Note: the PDK is modified. The flow below ran on IHP SG13G2 with a modified .lib file, in which the cells' delays, pin capacitances and power were randomly rescaled. The results are therefore not those of the original IHP SG13G2. The other PDK files (.lef, .gds, wire RC) are unchanged.

--- config.mk ---
export PLATFORM = ihp-sg13g2
export DESIGN_NAME = pipe_control_unit_flat
export DESIGN_NICKNAME = d
export VERILOG_FILES = /design/src/rtl/pipe_control_unit_if.sv /design/src/rtl/pipe_control_unit.sv /design/src/flat_wrapper.sv
export SDC_FILE = /design/constraint.sdc
export NUM_CORES = 1
export LEC_CHECK = 0
export ABC_AREA = 1
export BUFFER_PORTS_ARGS = -buffer_cell sg13g2_buf_2
export CORE_UTILIZATION = 58
export CTS_CLUSTER_DIAMETER = 50
export CTS_CLUSTER_SIZE = 5
export DETAILED_ROUTE_END_ITERATION = 7
export LIB_FILES = /design/modified/sg13g2_stdcell_typ_1p20V_25C.lib
export PLACE_DENSITY = 0.85
export SYNTH_ARGS = -nofsm -noshare
export SYNTH_HDL_FRONTEND = slang
export SYNTH_SLANG_ARGS = --single-unit
--- constraint.sdc ---
create_clock -name clock -period 5.3 [get_ports clock]
set_input_delay 1.06 -clock clock [delete_from_list [all_inputs] [get_ports clock]]
set_output_delay 1.06 -clock clock [all_outputs]
set_load 0.01 [all_outputs]
--- src/rtl/pipe_control_unit_if.sv ---
// Handshake bundle between the pipeline control unit and the datapath / mult-div unit.
// The slave modport is the control unit; the master side drives Decode and the md handshake.
interface pipe_control_unit_if #(
    parameter int REG_W = 5
);
    logic [31:0]      insn_d;
    logic             valid_d;
    logic             branch_taken_x;
    logic             md_ready;
    logic             md_exception;
    logic             stall_fd;
    logic             flush_fd;
    logic             redirect_x;
    logic [4:0]       x_alu_op;
    logic             x_alu_inb_imm;
    logic [1:0]       x_fwd_a;
    logic [1:0]       x_fwd_b;
    logic             md_start_mult;
    logic             md_start_div;
    logic             m_dmem_we;
    logic             w_reg_we;
    logic [REG_W-1:0] w_reg_addr;
    logic [1:0]       w_wd_sel;
    logic [31:0]      w_status;

    modport slave (
        input  insn_d, valid_d, branch_taken_x, md_ready, md_exception,
        output stall_fd, flush_fd, redirect_x, x_alu_op, x_alu_inb_imm, x_fwd_a, x_fwd_b,
               md_start_mult, md_start_div, m_dmem_we, w_reg_we, w_reg_addr, w_wd_sel, w_status
    );

    modport master (
        output insn_d, valid_d, branch_taken_x, md_ready, md_exception,
        input  stall_fd, flush_fd, redirect_x, x_alu_op, x_alu_inb_imm, x_fwd_a, x_fwd_b,
               md_start_mult, md_start_div, m_dmem_we, w_reg_we, w_reg_addr, w_wd_sel, w_status
    );
endinterface

--- src/rtl/pipe_control_unit.sv ---
// Pipelined control for the 5-stage core: decode in D, bundles through D/X, X/M, M/W,
// load-use and mult/div stalls, redirect flushes and operand forwarding selects.
module pipe_control_unit #(
    parameter int REG_W   = 5,
    parameter int RSTATUS = 30,
    parameter int RRA     = 31
) (
    input logic                clock,
    input logic                reset,
    pipe_control_unit_if.slave bus
);
    localparam logic [4:0] OP_RTYPE = 5'b00000;
    localparam logic [4:0] OP_J     = 5'b00001;
    localparam logic [4:0] OP_BNE   = 5'b00010;
    localparam logic [4:0] OP_JAL   = 5'b00011;
    localparam logic [4:0] OP_JR    = 5'b00100;
    localparam logic [4:0] OP_ADDI  = 5'b00101;
    localparam logic [4:0] OP_BLT   = 5'b00110;
    localparam logic [4:0] OP_SW    = 5'b00111;
    localparam logic [4:0] OP_LW    = 5'b01000;
    localparam logic [4:0] FN_MUL   = 5'b00110;
    localparam logic [4:0] FN_DIV   = 5'b00111;

    localparam logic [1:0] WD_MEM    = 2'b01;
    localparam logic [1:0] WD_PC1    = 2'b10;
    localparam logic [1:0] WD_STATUS = 2'b11;
    localparam logic [1:0] FWD_RF    = 2'b00;
    localparam logic [1:0] FWD_M     = 2'b01;
    localparam logic [1:0] FWD_W     = 2'b10;

    localparam logic [REG_W-1:0] REG_STATUS = REG_W'(RSTATUS);
    localparam logic [REG_W-1:0] REG_LINK   = REG_W'(RRA);

    typedef struct packed {
        logic             reg_we;
        logic [REG_W-1:0] dest;
        logic [1:0]       wd_sel;
        logic [4:0]       alu_op;
        logic             inb_imm;
        logic             dmem_we;
        logic             is_lw;
        logic             is_jump;
        logic             is_br;
        logic             is_mul;
        logic             is_div;
        logic [REG_W-1:0] src_a;
        logic [REG_W-1:0] src_b;
        logic [2:0]       status;
    } ctrl_t;

    typedef enum logic {MD_IDLE, MD_BUSY} md_state_t;

    ctrl_t     dec, x_out, dx, xm, mw;
    md_state_t md_state;
    logic      md_start_mult_q, md_start_div_q;
    logic      redirect, load_use, md_hold, md_done, md_launch;

    logic [4:0]       opcode, alu_fn;
    logic [REG_W-1:0] rd, rs, rt;
    logic             unused_insn_bits;

    assign opcode = bus.insn_d[31:27];
    assign rd     = bus.insn_d[22 +: REG_W];
    assign rs     = bus.insn_d[17 +: REG_W];
    assign rt     = bus.insn_d[12 +: REG_W];
    assign alu_fn = bus.insn_d[6:2];
    // shamt and immediate bits are consumed by the datapath only
    assign unused_insn_bits = ^{bus.insn_d[11:7], bus.insn_d[1:0]};

    always_comb begin
        dec = '0;
        if (bus.valid_d) begin
            case (opcode)
                OP_RTYPE: begin
                    dec.reg_we = 1'b1;
                    dec.dest   = rd;
                    dec.alu_op = alu_fn;
                    dec.src_a  = rs;
                    dec.src_b  = rt;
                    dec.is_mul = (alu_fn == FN_MUL);
                    dec.is_div = (alu_fn == FN_DIV);
                end
                OP_ADDI, OP_LW: begin
                    dec.reg_we  = 1'b1;
                    dec.dest    = rd;
                    dec.inb_imm = 1'b1;
                    dec.src_a   = rs;
                    dec.is_lw   = (opcode == OP_LW);
                    dec.wd_sel  = (opcode == OP_LW) ? WD_MEM : 2'b00;
                end
                OP_SW: begin
                    dec.dmem_we = 1'b1;
                    dec.inb_imm = 1'b1;
                    dec.src_a   = rs;
                    dec.src_b   = rd;
                end
                OP_J:  dec.is_jump = 1'b1;
                OP_JAL: begin
                    dec.is_jump = 1'b1;
                    dec.reg_we  = 1'b1;
                    dec.dest    = REG_LINK;
                    dec.wd_sel  = WD_PC1;
                end
                OP_JR: begin
                    dec.is_jump = 1'b1;
                    dec.src_a   = rd;
                end
                OP_BNE, OP_BLT: begin
                    dec.is_br = 1'b1;
                    dec.src_a = rd;
                    dec.src_b = rs;
                end
                default: dec = '0;
            endcase
            // r0 is hardwired: drop the write entirely so nothing downstream matches it
            if (dec.dest == '0) begin
                dec.reg_we = 1'b0;
                dec.wd_sel = 2'b00;
            end
        end
    end

    // md_ready only counts while a mul/div is actually occupying Execute
    assign md_done  = (md_state == MD_BUSY) && bus.md_ready;
    assign md_hold  = (md_state == MD_BUSY) && !bus.md_ready;
    assign redirect = dx.is_jump || (dx.is_br && bus.branch_taken_x);
    assign load_use = dx.is_lw && dx.reg_we &&
                      ((dec.src_a == dx.dest) || (dec.src_b == dx.dest));
    assign md_launch = !md_hold && !redirect && !load_use && (dec.is_mul || dec.is_div);

    always_comb begin
        x_out = dx;
        if (md_done && bus.md_exception) begin
            x_out.reg_we = 1'b1;
            x_out.dest   = REG_STATUS;
            x_out.wd_sel = WD_STATUS;
            x_out.status = dx.is_mul ? 3'd4 : 3'd5;
        end
    end

    function automatic logic [1:0] fwd_sel(input logic [REG_W-1:0] src,
                                           input ctrl_t m, input ctrl_t w);
        if (src == '0)                    return FWD_RF;
        if (m.reg_we && (m.dest == src))  return FWD_M;
        if (w.reg_we && (w.dest == src))  return FWD_W;
        return FWD_RF;
    endfunction

    always_ff @(posedge clock) begin
        if (!reset) begin
            dx              <= '0;
            xm              <= '0;
            mw              <= '0;
            md_state        <= MD_IDLE;
            md_start_mult_q <= 1'b0;
            md_start_div_q  <= 1'b0;
        end else begin
            mw <= xm;
            xm <= md_hold ? '0 : x_out;
            if (!md_hold) dx <= (redirect || load_use) ? '0 : dec;
            md_start_mult_q <= md_launch && dec.is_mul;
            md_start_div_q  <= md_launch && dec.is_div;
            case (md_state)
                MD_IDLE: if (md_launch) md_state <= MD_BUSY;
                MD_BUSY: if (bus.md_ready && !md_launch) md_state <= MD_IDLE;
            endcase
        end
    end

    assign bus.stall_fd      = md_hold || (load_use && !redirect);
    assign bus.flush_fd      = redirect;
    assign bus.redirect_x    = redirect;
    assign bus.x_alu_op      = dx.alu_op;
    assign bus.x_alu_inb_imm = dx.inb_imm;
    assign bus.x_fwd_a       = fwd_sel(dx.src_a, xm, mw);
    assign bus.x_fwd_b       = fwd_sel(dx.src_b, xm, mw);
    assign bus.md_start_mult = md_start_mult_q;
    assign bus.md_start_div  = md_start_div_q;
    assign bus.m_dmem_we     = xm.dmem_we;
    assign bus.w_reg_we      = mw.reg_we;
    assign bus.w_reg_addr    = mw.dest;
    assign bus.w_wd_sel      = mw.wd_sel;
    assign bus.w_status      = {29'd0, mw.status};
endmodule

--- src/flat_wrapper.sv ---
// flat-port wrapper written by rule: the top's interface ports become plain ports
module pipe_control_unit_flat 
#(
    parameter int REG_W   = 5,
    parameter int RSTATUS = 30,
    parameter int RRA     = 31
)
  (clock, reset, bus_insn_d, bus_valid_d, bus_branch_taken_x, bus_md_ready, bus_md_exception, bus_stall_fd, bus_flush_fd, bus_redirect_x, bus_x_alu_op, bus_x_alu_inb_imm, bus_x_fwd_a, bus_x_fwd_b, bus_md_start_mult, bus_md_start_div, bus_m_dmem_we, bus_w_reg_we, bus_w_reg_addr, bus_w_wd_sel, bus_w_status);
  pipe_control_unit_if #(.REG_W(REG_W)) bus_i ();
  input logic clock;
  input logic reset;
  input wire logic [$bits(bus_i.insn_d)-1:0] bus_insn_d;
  input wire logic [$bits(bus_i.valid_d)-1:0] bus_valid_d;
  input wire logic [$bits(bus_i.branch_taken_x)-1:0] bus_branch_taken_x;
  input wire logic [$bits(bus_i.md_ready)-1:0] bus_md_ready;
  input wire logic [$bits(bus_i.md_exception)-1:0] bus_md_exception;
  output wire logic [$bits(bus_i.stall_fd)-1:0] bus_stall_fd;
  output wire logic [$bits(bus_i.flush_fd)-1:0] bus_flush_fd;
  output wire logic [$bits(bus_i.redirect_x)-1:0] bus_redirect_x;
  output wire logic [$bits(bus_i.x_alu_op)-1:0] bus_x_alu_op;
  output wire logic [$bits(bus_i.x_alu_inb_imm)-1:0] bus_x_alu_inb_imm;
  output wire logic [$bits(bus_i.x_fwd_a)-1:0] bus_x_fwd_a;
  output wire logic [$bits(bus_i.x_fwd_b)-1:0] bus_x_fwd_b;
  output wire logic [$bits(bus_i.md_start_mult)-1:0] bus_md_start_mult;
  output wire logic [$bits(bus_i.md_start_div)-1:0] bus_md_start_div;
  output wire logic [$bits(bus_i.m_dmem_we)-1:0] bus_m_dmem_we;
  output wire logic [$bits(bus_i.w_reg_we)-1:0] bus_w_reg_we;
  output wire logic [$bits(bus_i.w_reg_addr)-1:0] bus_w_reg_addr;
  output wire logic [$bits(bus_i.w_wd_sel)-1:0] bus_w_wd_sel;
  output wire logic [$bits(bus_i.w_status)-1:0] bus_w_status;
  assign bus_i.insn_d = bus_insn_d;
  assign bus_i.valid_d = bus_valid_d;
  assign bus_i.branch_taken_x = bus_branch_taken_x;
  assign bus_i.md_ready = bus_md_ready;
  assign bus_i.md_exception = bus_md_exception;
  assign bus_stall_fd = bus_i.stall_fd;
  assign bus_flush_fd = bus_i.flush_fd;
  assign bus_redirect_x = bus_i.redirect_x;
  assign bus_x_alu_op = bus_i.x_alu_op;
  assign bus_x_alu_inb_imm = bus_i.x_alu_inb_imm;
  assign bus_x_fwd_a = bus_i.x_fwd_a;
  assign bus_x_fwd_b = bus_i.x_fwd_b;
  assign bus_md_start_mult = bus_i.md_start_mult;
  assign bus_md_start_div = bus_i.md_start_div;
  assign bus_m_dmem_we = bus_i.m_dmem_we;
  assign bus_w_reg_we = bus_i.w_reg_we;
  assign bus_w_reg_addr = bus_i.w_reg_addr;
  assign bus_w_wd_sel = bus_i.w_wd_sel;
  assign bus_w_status = bus_i.w_status;
  pipe_control_unit #(.REG_W(REG_W), .RSTATUS(RSTATUS), .RRA(RRA)) u_core (.clock(clock), .reset(reset), .bus(bus_i));
endmodule
--- ihp-sg13g2_excerpts/config.mk ---
# From ihp-sg13g2/config.mk (excerpt)
# The design's config.mk overrides what is set with ?=.
export DONT_USE_CELLS += \
sg13g2_lgcp_1 \
sg13g2_sighold \
sg13g2_slgcp_1 \
sg13g2_dfrbp_2
export MIN_ROUTING_LAYER    ?= Metal2
export MAX_ROUTING_LAYER    ?= Metal5
--- ihp-sg13g2_excerpts/tech.lef ---
# From ihp-sg13g2/lef/sg13g2_tech.lef (excerpt)
LAYER Metal2
  TYPE ROUTING ;
  DIRECTION VERTICAL ;
  PITCH 0.48 ;
  WIDTH 0.20 ;
END Metal2
LAYER Metal3
  TYPE ROUTING ;
  DIRECTION HORIZONTAL ;
  PITCH 0.42 ;
  WIDTH 0.20 ;
END Metal3
LAYER Metal4
  TYPE ROUTING ;
  DIRECTION VERTICAL ;
  PITCH 0.48 ;
  WIDTH 0.20 ;
END Metal4
LAYER Metal5
  TYPE ROUTING ;
  DIRECTION HORIZONTAL ;
  PITCH 0.42 ;
  WIDTH 0.20 ;
END Metal5
# From ihp-sg13g2/lef/sg13g2_stdcell.lef (excerpt)
SITE CoreSite
  CLASS CORE ;
  SIZE 0.48 BY 3.78 ;
END CoreSite
--- ihp-sg13g2_excerpts/setRC.tcl ---
# From ihp-sg13g2/setRC.tcl (excerpt)
# Resistance in kohm and capacitance in pF, per um of wire. Final timing uses extracted values instead.
set_layer_rc -layer Metal2 -resistance 2.53519E-03 -capacitance 1.69121E-04
set_layer_rc -layer Metal3 -resistance 1.54329E-03 -capacitance 1.82832E-04
set_layer_rc -layer Metal4 -resistance 6.31424E-04 -capacitance 1.66454E-04
set_layer_rc -layer Metal5 -resistance 6.84051E-04 -capacitance 8.57431E-05
set_wire_rc -signal -resistance 2.07259E-03 -capacitance 1.73072E-04
set_wire_rc -clock -resistance 2.48603E-03 -capacitance 1.44812E-04
--- ihp-sg13g2_excerpts/modified/cells.lib ---
/* modified .lib (not the original values) */
/* Excerpt of the modified library that the flow read. It holds, for a selection of cell families,
   the type with the most instances after synthesis (run 1). Some cells of the worst setup path
   after synthesis (run 1) are included. Delay tables are given for some arcs of that path, cut to
   the rows and columns near its slews and loads. Further tables are examples, with their first few
   index points only. Everything else is left out. */
/* /design/modified/sg13g2_stdcell_typ_1p20V_25C.lib (modified) */
library (sg13g2_stdcell_typ_1p20V_25C) {
  delay_model : table_lookup;
  capacitive_load_unit (1,pf);
  leakage_power_unit : "1pW";
  time_unit : "1ns";
  voltage_unit : "1V";
  nom_voltage : 1.2;
  power_lut_template (POWER_7x7ds1) {
    variable_1 : input_transition_time;
    variable_2 : total_output_net_capacitance;
  }
  lu_table_template (TIMING_DELAY_7x7ds1) {
    variable_1 : input_net_transition;
    variable_2 : total_output_net_capacitance;
  }
  power_lut_template (passive_POWER_7x1ds1) {
    variable_1 : input_transition_time;
  }
  cell (sg13g2_a21oi_1) {
    area : 9.072;
    cell_leakage_power : 157.978;
    pin (Y) {
      direction : "output";
      function : "!((A1*A2)+B1)";
    }
    pin (A1) {
      direction : "input";
      capacitance : 0.00253169;
    }
    pin (A2) {
      direction : "input";
      capacitance : 0.00256157;
    }
    pin (B1) {
      direction : "input";
      capacitance : 0.00241776;
    }
  }
  cell (sg13g2_a21oi_2) {
    area : 14.5152;
    pin (Y) {
      direction : "output";
      function : "!((A1*A2)+B1)";
      timing () {
        related_pin : "A1";
        timing_sense : negative_unate;
        timing_type : combinational;
        cell_rise (TIMING_DELAY_7x7ds1) {
          index_1 ("0.0186, 0.0966, 0.174, 0.3294");
          index_2 ("0.001, 0.0468");
          values ( \
            "0.0563497, 0.235646", \
            "0.0888332, 0.278379", \
            "0.105916, 0.314188", \
            "0.125649, 0.377129" \
          );
        }
      }
    }
    pin (A1) {
      direction : "input";
      capacitance : 0.00488295;
    }
    pin (A2) {
      direction : "input";
      capacitance : 0.00510744;
    }
    pin (B1) {
      direction : "input";
      capacitance : 0.00473769;
    }
  }
  cell (sg13g2_and2_1) {
    area : 9.072;
    cell_leakage_power : 158.251;
    pin (X) {
      direction : "output";
      function : "(A*B)";
      timing () {
        related_pin : "A";
        timing_sense : positive_unate;
        timing_type : combinational;
        cell_rise (TIMING_DELAY_7x7ds1) {
          index_1 ("0.0186, 0.0966, 0.174");
          index_2 ("0.001, 0.0234");
          values ( \
            "0.115358, 0.235043", \
            "0.171368, 0.292746", \
            "0.208123, 0.330939" \
          );
        }
      }
    }
    pin (A) {
      direction : "input";
      capacitance : 0.00231373;
    }
    pin (B) {
      direction : "input";
      capacitance : 0.00230787;
    }
  }
  cell (sg13g2_buf_1) {
    area : 7.2576;
    cell_leakage_power : 122.452;
    pin (X) {
      direction : "output";
      function : "A";
      timing () {
        related_pin : "A";
        timing_sense : positive_unate;
        timing_type : combinational;
        cell_rise (TIMING_DELAY_7x7ds1) {
          index_1 ("0.0186, 0.0966");
          index_2 ("0.001, 0.0234, 0.039");
          values ( \
            "0.055168, 0.128, 0.176369", \
            "0.0921015, 0.165643, 0.214091" \
          );
        }
      }
      internal_power () {
        related_pin : "A";
        rise_power (POWER_7x7ds1) {
          index_1 ("0.0186, 0.0966, 0.174");
          index_2 ("0.001, 0.0234, 0.039");
          values ( \
            "0.00474297, 0.00508327, 0.00507453", \
            "0.00451773, 0.00479666, 0.00486041", \
            "0.00454926, 0.00475388, 0.00476104" \
          );
        }
      }
    }
    pin (A) {
      direction : "input";
      capacitance : 0.00178808;
    }
  }
  cell (sg13g2_dfrbpq_1) {
    area : 48.9888;
    cell_leakage_power : 653.46;
    pin (Q) {
      direction : "output";
      function : "IQ";
      timing () {
        related_pin : "CLK";
        timing_sense : non_unate;
        timing_type : rising_edge;
        cell_rise (TIMING_DELAY_7x7ds1) {
          index_1 ("0.0186, 0.0966, 0.174");
          index_2 ("0.001, 0.0234, 0.039");
          values ( \
            "0.186011, 0.263652, 0.315198", \
            "0.230721, 0.309045, 0.360729", \
            "0.261267, 0.339448, 0.391118" \
          );
        }
      }
    }
    pin (CLK) {
      direction : "input";
      capacitance : 0.00229883;
      internal_power () {
        rise_power (passive_POWER_7x1ds1) {
          index_1 ("0.0186, 0.0966");
          values ( \
            "0.00684902, 0.00660951" \
          );
        }
      }
    }
    pin (D) {
      direction : "input";
      capacitance : 0.00117828;
    }
    pin (RESET_B) {
      direction : "input";
      capacitance : 0.00422193;
    }
    ff (IQ,IQN) {
      clear : "RESET_B'";
      clocked_on : "CLK";
      next_state : "D";
    }
  }
  cell (sg13g2_inv_1) {
    area : 5.4432;
    cell_leakage_power : 46.6224;
    pin (Y) {
      direction : "output";
      function : "!(A)";
    }
    pin (A) {
      direction : "input";
      capacitance : 0.00286745;
    }
  }
  cell (sg13g2_inv_4) {
    area : 10.8864;
    pin (Y) {
      direction : "output";
      function : "!(A)";
      timing () {
        related_pin : "A";
        timing_sense : negative_unate;
        timing_type : combinational;
        cell_fall (TIMING_DELAY_7x7ds1) {
          index_1 ("0.0186, 0.0966, 0.174");
          index_2 ("0.001, 0.0936");
          values ( \
            "0.0195175, 0.0865372", \
            "0.0383764, 0.141212", \
            "0.0479207, 0.181952" \
          );
        }
      }
    }
    pin (A) {
      direction : "input";
      capacitance : 0.0112211;
    }
  }
  cell (sg13g2_nand2_1) {
    area : 7.2576;
    cell_leakage_power : 96.6823;
    pin (Y) {
      direction : "output";
      function : "!(A*B)";
      timing () {
        related_pin : "A";
        timing_sense : negative_unate;
        timing_type : combinational;
        cell_rise (TIMING_DELAY_7x7ds1) {
          index_1 ("0.0186, 0.0966");
          index_2 ("0.001, 0.0234");
          values ( \
            "0.0352129, 0.134633", \
            "0.0677437, 0.200745" \
          );
        }
        cell_fall (TIMING_DELAY_7x7ds1) {
          index_1 ("0.0186, 0.0966, 0.174, 0.3294");
          index_2 ("0.001, 0.0234");
          values ( \
            "0.0467314, 0.19242", \
            "0.0820434, 0.256678", \
            "0.101948, 0.311857", \
            "0.129168, 0.39859" \
          );
        }
      }
      internal_power () {
        related_pin : "B";
        rise_power (POWER_7x7ds1) {
          index_1 ("0.0186, 0.0966, 0.174");
          index_2 ("0.001, 0.0234");
          values ( \
            "0.00201406, 0.00216639", \
            "0.00185655, 0.00202584", \
            "0.00197667, 0.00196217" \
          );
        }
      }
    }
    pin (A) {
      direction : "input";
      capacitance : 0.00291479;
    }
    pin (B) {
      direction : "input";
      capacitance : 0.0030079;
    }
  }
  cell (sg13g2_nand2_2) {
    area : 10.8864;
    pin (Y) {
      direction : "output";
      function : "!(A*B)";
      timing () {
        related_pin : "B";
        timing_sense : negative_unate;
        timing_type : combinational;
        cell_rise (TIMING_DELAY_7x7ds1) {
          index_1 ("0.0186, 0.0966, 0.174");
          index_2 ("0.001, 0.0468");
          values ( \
            "0.0381497, 0.140003", \
            "0.0755977, 0.206931", \
            "0.0948591, 0.260471" \
          );
        }
      }
    }
    pin (A) {
      direction : "input";
      capacitance : 0.00564754;
    }
    pin (B) {
      direction : "input";
      capacitance : 0.00577026;
    }
  }
  cell (sg13g2_nor2_1) {
    area : 7.2576;
    cell_leakage_power : 60.5342;
    pin (Y) {
      direction : "output";
      function : "!(A+B)";
    }
    pin (A) {
      direction : "input";
      capacitance : 0.00349678;
    }
    pin (B) {
      direction : "input";
      capacitance : 0.00335692;
    }
  }
  cell (sg13g2_nor2_2) {
    area : 10.8864;
    pin (Y) {
      direction : "output";
      function : "!(A+B)";
      timing () {
        related_pin : "B";
        timing_sense : negative_unate;
        timing_type : combinational;
        cell_rise (TIMING_DELAY_7x7ds1) {
          index_1 ("0.0186, 0.0966");
          index_2 ("0.001, 0.0234, 0.039");
          values ( \
            "0.042864, 0.137058, 0.200065", \
            "0.0711872, 0.183874, 0.248296" \
          );
        }
      }
    }
    pin (A) {
      direction : "input";
      capacitance : 0.00667382;
    }
    pin (B) {
      direction : "input";
      capacitance : 0.00644497;
    }
  }
  cell (sg13g2_o21ai_1) {
    area : 9.072;
    cell_leakage_power : 149.435;
    pin (Y) {
      direction : "output";
      function : "!((A1+A2)*B1)";
      timing () {
        related_pin : "A1";
        timing_sense : negative_unate;
        timing_type : combinational;
        cell_rise (TIMING_DELAY_7x7ds1) {
          index_1 ("0.0186, 0.0966");
          index_2 ("0.001, 0.0234, 0.039");
          values ( \
            "0.101599, 0.339913, 0.503096", \
            "0.144929, 0.389169, 0.552781" \
          );
        }
      }
    }
    pin (A1) {
      direction : "input";
      capacitance : 0.00377614;
    }
    pin (A2) {
      direction : "input";
      capacitance : 0.00374147;
    }
    pin (B1) {
      direction : "input";
      capacitance : 0.00359479;
    }
  }
  cell (sg13g2_or2_2) {
    area : 10.8864;
    cell_leakage_power : 132.814;
    pin (X) {
      direction : "output";
      function : "(A+B)";
      timing () {
        related_pin : "A";
        timing_sense : positive_unate;
        timing_type : combinational;
        cell_rise (TIMING_DELAY_7x7ds1) {
          index_1 ("0.0186, 0.0966");
          index_2 ("0.001, 0.0468");
          values ( \
            "0.0692405, 0.143714", \
            "0.112447, 0.18772" \
          );
        }
      }
    }
    pin (A) {
      direction : "input";
      capacitance : 0.00211224;
    }
    pin (B) {
      direction : "input";
      capacitance : 0.00196392;
    }
  }
  cell (sg13g2_tiehi) {
    area : 7.2576;
    cell_leakage_power : 52.2595;
    pin (L_HI) {
      direction : "output";
      function : "1";
    }
  }
  cell (sg13g2_xnor2_1) {
    area : 14.5152;
    cell_leakage_power : 130.494;
    pin (Y) {
      direction : "output";
      function : "!(A^B)";
      timing () {
        related_pin : "B";
        timing_sense : non_unate;
        timing_type : combinational;
        cell_fall (TIMING_DELAY_7x7ds1) {
          index_1 ("0.0186, 0.0966, 0.174");
          index_2 ("0.001, 0.0234");
          values ( \
            "0.0392161, 0.128824", \
            "0.0634788, 0.163153", \
            "0.0783235, 0.192401" \
          );
        }
      }
    }
    pin (A) {
      direction : "input";
      capacitance : 0.00460987;
    }
    pin (B) {
      direction : "input";
      capacitance : 0.00417241;
    }
  }
}
Results with the modified .lib:
==> Yosys cells after proc, flatten, opt, wreduce, memory -nomap -nowiden <==
Cells that the tools add are included.
{ "op_classes": {"eq_ne": 16, "n_mux": 47, "bitwise": 2, "reduce_logical": 40} }
{ "op_table": {"columns": ["op", "count"], "rows": [
  ["two-way mux 33 bit", 2],
  ["equality test 5 x 3 -> 1 bit, second input constant", 6],
  ["equality test 5 bit", 6],
  ["two-way mux 2 bit", 14],
  ["two-way mux 1 bit", 22],
  ["zero test 5 bit", 4],
  ["logical AND 1 bit", 17],
  ["case mux 5 bit (3 select lines)", 1],
  ["OR reduction 3 bit", 5],
  ["case mux 6 bit (2 select lines)", 1],
  ["equality test 5 x 2 -> 1 bit, second input constant", 2],
  ["case mux 5 bit (2 select lines)", 1],
  ["two-way mux 8 bit", 1],
  ["two-way mux 6 bit", 1],
  ["OR reduction 2 bit", 3],
  ["equality test 5 x 1 -> 1 bit, second input constant", 1],
  ["equality test 5 x 4 -> 1 bit, second input constant", 1],
  ["zero test 1 bit", 5],
  ["logical OR 1 bit", 5],
  ["two-way mux 5 bit", 1],
  ["case mux 2 bit (2 select lines)", 1],
  ["OR reduction 4 bit", 1],
  ["two-way mux 3 bit", 1],
  ["inverter 1 bit", 2],
  ["case mux 1 bit (2 select lines)", 1]
]} }
{ "totals": {"register_bits": 58, "output_inout_bits": 56} }

==> Depth between registers and ports, before layout <==
Gate-level depths: netlist (run 1).
{ "depth": {"word_depth": 17, "mapped_depth": 15} }

==> Worst setup path after synthesis (run 1) <==
Ideal clock, no wire load.
{ "synth_timing": {"path_kind": "input to output", "startpoint": "input bus_insn_d[29]", "endpoint": "output bus_stall_fd", "arrival_ns": 2.421, "required_time_ns": 4.240, "slack_ns": 1.819, "path_stages": 12, "path_cell_list": "inv_4 nor2_2 nand2_2 nand2_2 nand2_1 a21oi_2 xnor2_1 nor2_1 nand3_1 a21oi_2 nand2b_1 nand2_1"} }
{ "synth_via": {"elab_chain_cells": 9, "word_cells_on_any_way": 19, "cone_classes": "eq/ne (8); mux (3); reduce/logical (8)"} }
{ "synth_lines": {"columns": ["element", "line", "source"], "rows": [
  ["from (decl)", "flat_wrapper.sv:12", "input wire logic [$bits(bus_i.insn_d)-1:0] bus_insn_d;"],
  ["equality test 5 x 3 -> 1 bit (tied with other cells)", "pipe_control_unit.sv:73", "case (opcode)"],
  ["OR reduction 4 bit (no source line) (tied with other cells)", null, null],
  ["case mux 5 bit (2 select lines) or case mux 5 bit (3 select lines) (tied branches)", "pipe_control_unit.sv:73", null],
  ["two-way mux 33 bit *", "pipe_control_unit.sv:72", "if (bus.valid_d) begin"],
  ["equality test 5 bit", "pipe_control_unit.sv:128", "((dec.src_a == dx.dest) || (dec.src_b == dx.dest));"],
  ["logical OR 1 bit *", "pipe_control_unit.sv:128", null],
  ["logical AND 1 bit *", "pipe_control_unit.sv:127", "assign load_use = dx.is_lw && dx.reg_we &&"],
  ["logical AND 1 bit *", "pipe_control_unit.sv:170", "assign bus.stall_fd = md_hold || (load_use && !redirect);"],
  ["logical OR 1 bit *", "pipe_control_unit.sv:170", null],
  ["to (decl)", "flat_wrapper.sv:17", "output wire logic [$bits(bus_i.stall_fd)-1:0] bus_stall_fd;"]
]} }
Every way passes the cells marked *; elsewhere a longest branch is shown, timed or not.

==> Final worst setup path (run 1) <==
{ "layout_timing": {"startpoint": "input bus_insn_d[27]", "endpoint": "output bus_stall_fd"} }
Same word-level chain as after synthesis.

==> The excerpt's cells in the synthesized netlist (run 1) <==
{ "synth_cell_usage": {"columns": ["cell_type", "count", "area_um2"], "rows": [
  ["nand2_1", 70, 508.0],
  ["dfrbpq_1", 53, 2596.4],
  ["inv_1", 52, 283.0],
  ["buf_1", 44, 319.3],
  ["o21ai_1", 26, 235.9],
  ["a21oi_1", 24, 217.7],
  ["nor2_1", 22, 159.7],
  ["xnor2_1", 19, 275.8],
  ["nor2_2", 7, 76.2],
  ["a21oi_2", 5, 72.6],
  ["nand2_2", 5, 54.4],
  ["and2_1", 2, 18.1],
  ["inv_4", 1, 10.9],
  ["or2_2", 1, 10.9],
  ["tiehi", 1, 7.3],
  ["other types (16)", 65, 658.5],
  ["all cells", 397, 5504.8]
]} }

==> Slew, load and delay along the worst setup path after synthesis (run 1) <==
Ideal clock, no wire load.
{ "synth_launch": {"path_kind": "input to output", "input_arrival_ns": 1.0600} }
{ "synth_path_arcs": {"columns": ["cell_type", "arc", "edges", "input_transition_ns", "fanout", "output_load_pF", "arc_delay_ns", "out_arrival_ns"], "rows": [
  ["inv_4", "A to Y", "rise to fall", 0.0000, 2, 0.0092, 0.0202, 1.0802],
  ["nor2_2", "B to Y", "fall to rise", 0.0125, 3, 0.0115, 0.0840, 1.1642],
  ["nand2_2", "A to Y", "rise to fall", 0.0880, 7, 0.0276, 0.1788, 1.3429],
  ["nand2_2", "B to Y", "fall to rise", 0.1551, 5, 0.0204, 0.1566, 1.4995],
  ["nand2_1", "A to Y", "rise to fall", 0.1350, 1, 0.0050, 0.1265, 1.6260],
  ["a21oi_2", "A2 to Y", "fall to rise", 0.0946, 2, 0.0073, 0.1284, 1.7544],
  ["xnor2_1", "B to Y", "rise to fall", 0.0850, 1, 0.0035, 0.0710, 1.8254],
  ["nor2_1", "A to Y", "fall to rise", 0.0417, 1, 0.0029, 0.0835, 1.9088],
  ["nand3_1", "A to Y", "rise to fall", 0.0660, 1, 0.0049, 0.1310, 2.0399],
  ["a21oi_2", "A1 to Y", "fall to rise", 0.1123, 3, 0.0164, 0.1573, 2.1972],
  ["nand2b_1", "B to Y", "rise to fall", 0.1315, 1, 0.0029, 0.1196, 2.3168],
  ["nand2_1", "A to Y", "fall to rise", 0.0681, 1, 0.0100, 0.1044, 2.4211]
]} }
{ "synth_path_end": {"arrival_ns": 2.4211, "required_time_ns": 4.2400, "slack_ns": 1.8189} }

Results with the modified .lib:
==> results of run 1 <==
critical path, delay by kind of cell:
family                    cells  cell delay, ns
xor gates and xnor gates      1            0.08
and+or+nand+nor               8            1.28
buffers and inverters         3            0.38
AOI/OAI and AO/OA             1            0.19
cells by family (layout without fill, tap and decap cells):
| family | Yosys count | after routing | synth area share, % |
|---|---|---|---|
| AO/OA/AOI/OAI | 60 | 60 | 10.61 |
| AND/OR/NAND/NOR | 156 | 156 | 23.80 |
| buffers and inverters | 102 | 136 | 11.83 |
| other | 2 | 83 | 0.2637 |
| flip-flops | 53 | 53 | 47.17 |
| XOR/XNOR | 24 | 24 | 6.328 |
cell usage in the layout (no fill, tap or decap), drive strengths merged:
master   n
tielo   30
and3     1
dfrbpq  53
nand2   75
xor2     5
a22oi    3
o21ai   26
nor2b    2
and2     2
nand4    6
nor4     2
nor3    14
xnor2   19
tiehi   53
nor2    29
a21o     2
inv     57
or2      2
a21oi   29
nand2b   2
nand3   21
buf     79
per-layer routing:
metal | GRT usage [%] | wire (µm)
Metal2 | 22.98 | 5708
Metal3 | 11.93 | 4235
Metal4 | 0.5113 | 546
Metal5 | 0 | 0
report_power, final:
group | internal [mW] | switching, mW
Sequential | 0.336 | 0.00157
Combinational | 0.0124 | 0.0317
Clock | 0.0606 | 0.0713
how the worst min path moves through the flow:
stage | from | end | slack [ns] | depth (start not counted)
2_1_floorplan | u_core.dx[14] | u_core.xm[0] | 0.30 | 1
3_3_place_gp | u_core.xm[25] | u_core.bus.w_wd_sel[0] | 0.31 | 2
3_5_place_dp | u_core.xm[0] | u_core.bus.w_status[0] | 0.31 | 2
4_1_cts | u_core.xm[0] | u_core.bus.w_status[0] | 0.33 | 2
5_1_grt | u_core.xm[2] | u_core.bus.w_status[2] | 0.34 | 2
6_report | u_core.xm[0] | u_core.bus.w_status[0] | 0.33 | 2
through the flow:
| step | util [%] | hold WS (ns) | power (mW) | std cells | setup slack, ns |
|---|---|---|---|---|---|
| 3_3_place_gp | 69.33 | 0.3116 | 0.3829 | 500 | 1.353 |
| 5_1_grt | 71.05 | 0.3448 | 0.5401 | 512 | 0.9516 |
| 4_1_cts | 71.05 | 0.3283 | 0.5168 | 512 | 1.264 |
| 2_1_floorplan | - | 0.3048 | 0.3721 | 478 | 1.819 |
| 3_5_place_dp | 69.33 | 0.3121 | 0.3844 | 500 | 1.272 |
| 6_report | 71.05 | 0.3264 | 0.5141 | 512 | 1.246 |
state kept, by name, summed over array words and instances, names as in the netlist:
register / count
u_core.bus.w_reg_addr: 5
u_core.xm: 10
u_core.bus.w_reg_we: 1
u_core.dx: 23
u_core.bus.x_alu_inb_imm: 1
u_core.bus.m_dmem_we: 1
u_core.bus.md_start_div: 1
u_core.bus.x_alu_op: 5
u_core.bus.md_start_mult: 1
u_core.md_state: 1
u_core.bus.w_status: 2
u_core.bus.w_wd_sel: 2
cell type report:
type / instances / area, µm²
inverter: 57 / 323.0
tie: 83 / 602.4
fill: 470 / 2653
sequential: 53 / 2596
multi-input combinational: 240 / 2243
timing repair buffer: 67 / 587.9
clock buffer: 12 / 157.9
==> reports/qor.txt, run 1 <==
cell with the most instances on the worst path -> sg13g2_nand2_1
clock tree from TritonCTS -> built
Detailed Route WL -> 10.49 mm
RSZ-0062 raised after global routing -> no
final worst-path cycle share -> 76.48%
hold violation total from the final report -> 0
antenna cells -> 0
Synth top cells by count -> sg13g2_nand2_1, sg13g2_dfrbpq_1, sg13g2_inv_1
die area -> 17,540 µm²
flops & latches, synth -> 53
remaining max-slew budget at the tightest pin -> 83.91%
Clock Pin Slew Worst Setup and Hold Paths -> 0.05 ns
die span in y -> 132.4 µm
number of iterations in the first detailed-routing pass -> 4
starting density of the core -> 60.08%
total number of placement rows -> 25
main flop type after synthesis -> sg13g2_dfrbpq_1
Worst Path Arrival -> 2.99 ns
area of the mapped netlist -> 5505 µm²
maximum fanout along the worst path -> 6
aggregate global routing overflow -> 0
number of max-fanout violations in the final report -> 0
sequential share of the synthesized area -> 47.17%
cell at the slowest stage of the critical path -> sg13g2_nand3_1
post-synth top area share -> 47.17%
most area-consuming cells after synthesis -> sg13g2_dfrbpq_1, sg13g2_nand2_1, sg13g2_buf_1, sg13g2_inv_1, sg13g2_xnor2_1
post-DR vias/cell -> 5.150
Setup crit end kind -> primary output
register-to-register setup slack -> 3.27 ns
P per Cell Area -> 78.98 nW/µm²
count of nets after finishing -> 549
Max rail drop VDD -> 1.091 mV
post-CTS setup buffers -> 0
cell count after synthesis -> 397
class of the most critical setup path -> in -> out
worst setup path end -> bus_stall_fd
CTS-repair resized insts -> 0
crit-path cells -> buf_2, nor3_2, nand3_1, inv_2, nand2_1, nand2_1, xnor2_1, nor2_1, nand3_1, a21oi_2, nand2b_1, nand2_1, buf_2
max incr delay on CP -> 0.26 ns
first-pass GRT wire length -> 16.75 mm
H-tree levels -> 3
Max-Cap Viols -> 0
capture point of the worst reg-to-reg path -> u_core.dx[32]
dominant cell by count in the synthesized netlist -> sg13g2_nand2_1
antenna violations before repair -> 0
CTS Buffer Depth -> 2
Post-CTS Hold Fix Bufs -> 0
RR Startpoint -> u_core.md_state
Cell variety after synth -> 31
horizontal die dimension -> 132.4 µm
Critical Path Source -> bus_insn_d[27]
endpoints failing setup -> 0
Total Routing Usage GR -> 8.483%
finished layout cell area -> 6510 µm²
first-iteration detailed-routing DRC count -> 162
Worst setup SP type -> primary input
Area growth, synth to finish -> 18.26%
# IOs -> 94
Register-to-Register Path Depth -> 7
run status -> finished, final reports clean
routed length per instance -> 20.49 µm
data required time at the worst endpoint -> 4.24 ns
fraction of layout cells with a size suffix above 1 -> 18.36%
P_leak -> 187.8 nW
post-route setup TNS -> 0 ns
area of the core -> 9163 µm²
final estimated routing congestion in global placement -> 0.5620
shortest period the worst path allows -> 4.054 ns
timing-limited maximum frequency -> 246.7 MHz
number of clock buffers inserted by TritonCTS -> 9
number of clock sinks -> 53
Port Buf Inserts -> 56
routed vias -> 2,637
most area-hungry cell type in the Yosys netlist -> sg13g2_dfrbpq_1
buffer cell driving the clock tree root -> sg13g2_buf_4
number of DRC violations after detailed routing -> 0
final slew viol count -> 0
Post-Syn Area per Cell -> 13.87 µm²
classification of the worst-slack hold path -> reg -> reg
Least-Margin Pin Slew -> 0.4035 ns
source-to-sink clock delay at the later pin of the worst-skew pair -> 0.25 ns
area post-placement -> 6352 µm²
Final HPWL DP -> 8.787 mm
vias in the first global route -> 2,647
synthesis warning total -> 1
post-route antenna net violation count -> 0
# Taps -> 0
final setup skew -> 0.005704 ns
maximum number of pins on one net before global-route repair -> 9
No activity file was read; power rests on OpenSTA's default activity.
==> inputs of run 2 (changes only) <==
CORE_UTILIZATION = 53   (was 58)
PLACE_DENSITY = 0.78   (was 0.85)
clock period = 3.86 ns   (was 5.3 ns; I/O delays follow)
Results with the modified .lib:
==> reports/qor.txt, run 2 (synthesis results as in run 1) <==
data required time at the worst endpoint -> 3.09 ns (was 4.24 ns)
antenna cells -> 0 (unchanged)
routed wl Metal4 -> 412 µm (was 546 µm)
RSZ-0062 raised after global routing -> no (unchanged)
hold violation total from the final report -> 0 (unchanged)
aggregate global routing overflow -> 0 (unchanged)
maximum fanout along the worst path -> 5 (was 6)
Worst setup SP type -> primary input (unchanged)
max incr delay on CP -> 0.28 ns (was 0.26 ns)
Metal3 wire len -> 4.308 mm (was 4.235 mm)
number of clock sinks -> 53 (unchanged)
Filler Cells Inserted -> 527 (was 470)
number of iterations in the first detailed-routing pass -> 4 (unchanged)
timing-limited maximum frequency -> 288.9 MHz
fraction of the core area covered by cells at the end of the flow -> 65.48% (was 71.05%)
buffer cell driving the clock tree root -> sg13g2_buf_4 (unchanged)
Port Buf Inserts -> 56 (unchanged)
shortest period the worst path allows -> 3.461 ns
die span in y -> 136.9 µm (was 132.4 µm)
post-route antenna net violation count -> 0 (unchanged)
most common cell after layout, fill and taps aside -> sg13g2_nand2_1 (unchanged)
Detailed Route WL -> 10.67 mm (was 10.49 mm)
# IOs -> 94 (unchanged)
count of nets after finishing -> 550 (was 549)
fraction of layout cells with a size suffix above 1 -> 18.32% (was 18.36%)
final slew viol count -> 0 (unchanged)
Clock Pin Slew Worst Setup and Hold Paths -> 0.05 ns (about the same)
Setup crit end kind -> primary output (unchanged)
number of flip-flops in the largest register -> 23 (unchanged)
Max-Cap Viols -> 0 (unchanged)
RR Startpoint -> u_core.md_state (unchanged)
final estimated routing congestion in global placement -> 0.5383 (was 0.5620)
Largest Register -> u_core.dx (unchanged)
final setup skew -> 0.008528 ns (was 0.005704 ns)
starting density of the core -> 55.30% (was 60.08%)
Post-CTS Hold Fix Bufs -> 0 (unchanged)
cell at the slowest stage of the critical path -> sg13g2_nand3_1 (unchanged)
area of the core -> 9954 µm² (was 9163 µm²)
routed length per instance -> 20.79 µm (was 20.49 µm)
vias in the first global route -> 2,629 (was 2,647)
number of max-fanout violations in the final report -> 0 (unchanged)
P_leak -> 231.8 nW (was 187.8 nW)
horizontal die dimension -> 136.9 µm (was 132.4 µm)
class of the most critical setup path -> in -> out (unchanged)
Critical Path Source -> bus_insn_d[27] (unchanged)
first-iteration detailed-routing DRC count -> 161 (was 162)
first-pass GRT wire length -> 16.88 mm (was 16.75 mm)
endpoints failing setup -> 0 (unchanged)
routed vias -> 2,614 (was 2,637)
total power -> 0.7072 mW (was 0.5141 mW)
post-route setup TNS -> 0 ns (unchanged)
Least-Margin Pin Slew -> 0.3680 ns (was 0.4035 ns)
classification of the worst-slack hold path -> reg -> reg (unchanged)
antenna violations before repair -> 0 (unchanged)
CTS-repair resized insts -> 0 (unchanged)
post-CTS setup buffers -> 0 (unchanged)
CTS Buffer Depth -> 2 (unchanged)
Worst Hold Launch -> u_core.xm[26] (was u_core.xm[0])
largest registers -> u_core.dx: 23 flops, u_core.xm: 10 flops (unchanged)
Max rail drop VDD -> 0.9314 mV (was 1.091 mV)
die area -> 18,750 µm² (was 17,540 µm²)
H-tree levels -> 3 (unchanged)
final worst-path cycle share -> 89.66%
number of DRC violations after detailed routing -> 0 (unchanged)
P per Cell Area -> 108.5 nW/µm² (was 78.98 nW/µm²)
total number of placement rows -> 26 (was 25)
clock tree from TritonCTS -> built (unchanged)
run status -> finished, final reports clean (unchanged)
remaining max-slew budget at the tightest pin -> 85.32% (was 83.91%)
Total Routing Usage GR -> 7.959% (was 8.483%)
Area growth, synth to finish -> 18.39% (was 18.26%)
top library cells by usage in the layout, fill and taps aside -> sg13g2_nand2_1, sg13g2_buf_2, sg13g2_dfrbpq_1, sg13g2_tiehi, sg13g2_inv_1 (unchanged)
post-DR vias/cell -> 5.096 (was 5.150)
number of clock buffers inserted by TritonCTS -> 9 (unchanged)
Worst Path Arrival -> 2.69 ns (was 2.99 ns)
source-to-sink clock delay at the later pin of the worst-skew pair -> 0.25 ns (about the same)
Metal2 Wirelength -> 5.944 mm (was 5.708 mm)
# Taps -> 0 (unchanged)
maximum number of pins on one net before global-route repair -> 9 (unchanged)
Final HPWL DP -> 9.059 mm (was 8.787 mm)
crit-path cells -> buf_2, nor2_2, nand3_1, nand2_2, nand2_1, a21oi_2, xnor2_1, nor2_1, nand3_1, a21oi_2, nand2b_1, nand2_1, buf_2 (was buf_2, nor3_2, nand3_1, inv_2, nand2_1, nand2_1, xnor2_1, nor2_1, nand3_1, a21oi_2, nand2b_1, nand2_1, buf_2)
-- run 2: changes by cell type in the layout (fill, tap and decap cells not counted) --
cell          change
sg13g2_buf_1      +1
-- run 2: metal layers --
metal	share of wire, %	vias up	track usage [%]
Metal5	0	-	0
Metal4	3.9	0	0.04897
Metal3	40	63	11.33
Metal2	56	1140	21.79
Metal1	-	1411	-
-- run 2: area by class of cell --
| class | instances | area (µm²) | share of cell area, % |
|---|---|---|---|
| sequential | 53 | 2596 | 39.84 |
| multi-input combinational | 240 | 2243 | 34.41 |
| tie | 83 | 602.4 | 9.243 |
| timing repair buffer | 68 | 595.1 | 9.131 |
| inverter | 57 | 323.0 | 4.955 |
| clock buffer | 12 | 157.9 | 2.422 |
-- run 2: metrics by stage --
step,area [µm²],hold slack [ns],instances,worst slack (ns)
3_5_place_dp,6359,0.3131,501,0.4092
3_3_place_gp,6359,0.3123,501,0.5042
5_1_grt,6517,0.3479,513,0.1671
4_1_cts,6517,0.3289,513,0.4029
6_report,6517,0.3277,513,0.3990
2_1_floorplan,6093,0.3048,478,0.9549
-- run 2: power by group --
part           internal, mW  switching [mW]
logic                0.0171          0.0432
clock network        0.0833          0.0996
registers             0.462         0.00211
total                 0.562           0.145
-- run 2: worst max-delay path, delay by kind of cell --
family | cells | cell delay, ns
AOI/OAI and AO/OA | 2 | 0.34
xor gates and xnor gates | 1 | 0.09
buffers and inverters | 2 | 0.21
and+or+nand+nor | 8 | 1.28
-- run 2: final timing paths --
check	depth (start not counted)	slack [ns]	endpoint
min reg2reg	2	0.33	u_core.bus.w_wd_sel[1]
min	2	0.33	u_core.bus.w_wd_sel[1]
max	13	0.40	bus_stall_fd
max reg2reg	8	2.01	u_core.dx[12]
==> inputs of run 3 (changes only) <==
SETUP_SLACK_MARGIN = 0.5   (was default)
Results with the modified .lib:
==> reports/qor.txt, run 3 (synthesis results as in run 1) <==
run status -> finished, final reports clean (unchanged)
largest registers -> u_core.dx: 23 flops, u_core.xm: 10 flops (unchanged)
Max-Cap Viols -> 0 (unchanged)
RR Startpoint -> u_core.dx[28] (was u_core.md_state)
global routing Metal4 resource utilization -> 0.04897% (unchanged)
number of iterations in the first detailed-routing pass -> 4 (unchanged)
source-to-sink clock delay at the later pin of the worst-skew pair -> 0.25 ns (about the same)
capture point of the worst reg-to-reg path -> u_core.dx[7] (was u_core.dx[12])
Port Buf Inserts -> 56 (unchanged)
post-route antenna net violation count -> 0 (unchanged)
RSZ-0062 raised after global routing -> no (unchanged)
maximum fanout along the worst path -> 5 (unchanged)
final setup skew -> 0.008934 ns (was 0.008528 ns)
vias in the first global route -> 2,660 (was 2,629)
total number of placement rows -> 26 (unchanged)
number of clock buffers inserted by TritonCTS -> 9 (unchanged)
Metal3 demand-to-capacity share in global routing -> 11.39% (was 11.33%)
timing-limited maximum frequency -> 313.1 MHz (was 288.9 MHz)
# IOs -> 94 (unchanged)
post-DR vias/cell -> 5.153 (was 5.096)
classification of the worst-slack hold path -> reg -> reg (unchanged)
first-iteration detailed-routing DRC count -> 186 (was 161)
Worst Slack Setup Final -> 0.6662 ns (was 0.3990 ns)
P per Cell Area -> 105.0 nW/µm² (was 108.5 nW/µm²)
antenna violations before repair -> 0 (unchanged)
Metal3 wire len -> 4.340 mm (was 4.308 mm)
design internal power -> 0.5643 mW (was 0.5620 mW)
antenna cells -> 0 (unchanged)
Critical Path Source -> bus_insn_d[30] (was bus_insn_d[27])
sequential cell fraction of total power -> 65.1% (was 65.6%)
post-route setup TNS -> 0 ns (unchanged)
finished layout cell area -> 6779 µm² (was 6517 µm²)
Register-to-Register Path Depth -> 11 (was 8)
buffer cell driving the clock tree root -> sg13g2_buf_4 (unchanged)
number of DRC violations after detailed routing -> 0 (unchanged)
Global Route Metal2 Usage -> 22.04% (was 21.79%)
Worst setup SP type -> primary input (unchanged)
net switching fraction of the power -> 20.72% (was 20.49%)
logic gate share of total power -> 9.1% (was 8.5%)
Least-Margin Pin Slew -> 0.3754 ns (was 0.3680 ns)
clock tree from TritonCTS -> built (unchanged)
register-to-register setup slack -> 1.98 ns (was 2.01 ns)
Largest Register -> u_core.dx (unchanged)
Area growth, synth to finish -> 23.14% (was 18.39%)
routed length per instance -> 20.90 µm (was 20.79 µm)
final worst-path cycle share -> 82.74% (was 89.66%)
Max rail drop VDD -> 1.121 mV (was 0.9314 mV)
horizontal die dimension -> 136.9 µm (unchanged)
hold violation total from the final report -> 0 (unchanged)
non-filler cells, final -> 535 (was 513)
H-tree levels -> 3 (unchanged)
total power -> 0.7121 mW (was 0.7072 mW)
die area -> 18,750 µm² (unchanged)
top library cells by usage in the layout, fill and taps aside -> sg13g2_nand2_1, sg13g2_buf_2, sg13g2_dfrbpq_1, sg13g2_tiehi, sg13g2_inv_1 (unchanged)
data required time at the worst endpoint -> 3.09 ns (about the same)
Metal2 Wirelength -> 6.130 mm (was 5.944 mm)
fraction of layout cells with a size suffix above 1 -> 21.50% (was 18.32%)
fraction of the core area covered by cells at the end of the flow -> 68.10% (was 65.48%)
total net switching power -> 0.1475 mW (was 0.1449 mW)
Clk network pwr share -> 25.7% (was 25.9%)
CTS Buffer Depth -> 2 (unchanged)
Worst Path Arrival -> 2.42 ns (was 2.69 ns)
area post-placement -> 6359 µm² (unchanged)
number of clock sinks -> 53 (unchanged)
number of flip-flops in the largest register -> 23 (unchanged)
number of max-fanout violations in the final report -> 0 (unchanged)
final estimated routing congestion in global placement -> 0.5383 (unchanged)
routed wl Metal4 -> 709 µm (was 412 µm)
# Taps -> 0 (unchanged)
routed vias -> 2,757 (was 2,614)
aggregate global routing overflow -> 0 (unchanged)
Post-CTS Hold Fix Bufs -> 0 (unchanged)
die span in y -> 136.9 µm (unchanged)
count of nets after finishing -> 572 (was 550)
class of the most critical setup path -> in -> out (unchanged)
worst setup path end -> bus_stall_fd (unchanged)
Final HPWL DP -> 9.059 mm (unchanged)
area of the core -> 9954 µm² (unchanged)
maximum number of pins on one net before global-route repair -> 9 (unchanged)
starting density of the core -> 55.30% (unchanged)
count of placed standard cells including taps -> 501 (unchanged)
remaining max-slew budget at the tightest pin -> 85.03% (was 85.32%)
Clock Pin Slew Worst Setup and Hold Paths -> 0.05 ns (about the same)
first-pass GRT wire length -> 17.02 mm (was 16.88 mm)
Detailed Route WL -> 11.18 mm (was 10.67 mm)
Final Hold Slack -> 0.3277 ns (about the same)
most common cell after layout, fill and taps aside -> sg13g2_nand2_1 (unchanged)
Setup crit end kind -> primary output (unchanged)
minimum setup slack after placement -> 0.4092 ns (unchanged)
Total Routing Usage GR -> 8.028% (was 7.959%)
P_leak -> 221.4 nW (was 231.8 nW)
endpoints failing setup -> 0 (unchanged)
final slew viol count -> 0 (unchanged)
most used routing layer in global routing -> Metal2 (unchanged)
shortest period the worst path allows -> 3.194 ns (was 3.461 ns)
run 3: layout make-up:
class	instances	area, µm²
fill	509	3175
sequential	53	2596
tie	83	602.4
clock buffer	12	157.9
multi-input combinational	240	2310
timing repair buffer	90	785.6
inverter	57	326.6
run 3: power groups by stage:
stage	clock network, mW	registers [mW]	logic [mW]
floorplan	0	0.470	0.0408
global placement	0	0.471	0.0556
detailed placement	0	0.471	0.0574
CTS	0.191	0.463	0.0580
global route	0.216	0.463	0.0731
finish	0.183	0.464	0.0651
run 3: layer usage:
metal | part of all wire, % | vias up
Metal4 | 6.3 | 3
Metal5 | 0.027 | -
Metal3 | 39 | 109
Metal1 | - | 1455
Metal2 | 55 | 1190
run 3: how the worst min path moves through the flow:
stage,from,depth (start not counted),to,slack (ns)
6_report,u_core.xm[26],2,u_core.bus.w_wd_sel[1],0.33
5_1_grt,u_core.xm[2],2,u_core.bus.w_status[2],0.35
4_1_cts,u_core.xm[26],2,u_core.bus.w_wd_sel[1],0.33
3_5_place_dp,u_core.xm[26],2,u_core.bus.w_wd_sel[1],0.31
3_3_place_gp,u_core.xm[26],2,u_core.bus.w_wd_sel[1],0.31
2_1_floorplan,u_core.dx[14],1,u_core.xm[0],0.30
run 3: timing repair:
action / 4_1_cts / 5_1_grt
setup endpoints to repair: 1 / 1
setup buffers: 6 / 16
hold endpoints to repair: 0 / 0
gates resized for setup: 0 / 21
pin swaps: 5 / 20
run 3: critical path, stage by stage:
cell	delay [ns]
sg13g2_buf_2	0.09
sg13g2_inv_2	0.07
sg13g2_nand2_2	0.09
sg13g2_nor2_2	0.12
sg13g2_inv_2	0.08
sg13g2_nor2_2	0.19
sg13g2_a22oi_1	0.15
sg13g2_nand2_2	0.10
sg13g2_xnor2_1	0.08
sg13g2_nor2_1	0.10
sg13g2_nand3_1	0.16
sg13g2_a21oi_2	0.14
sg13g2_nand2b_1	0.11
sg13g2_nand2_1	0.07
sg13g2_buf_2	0.11
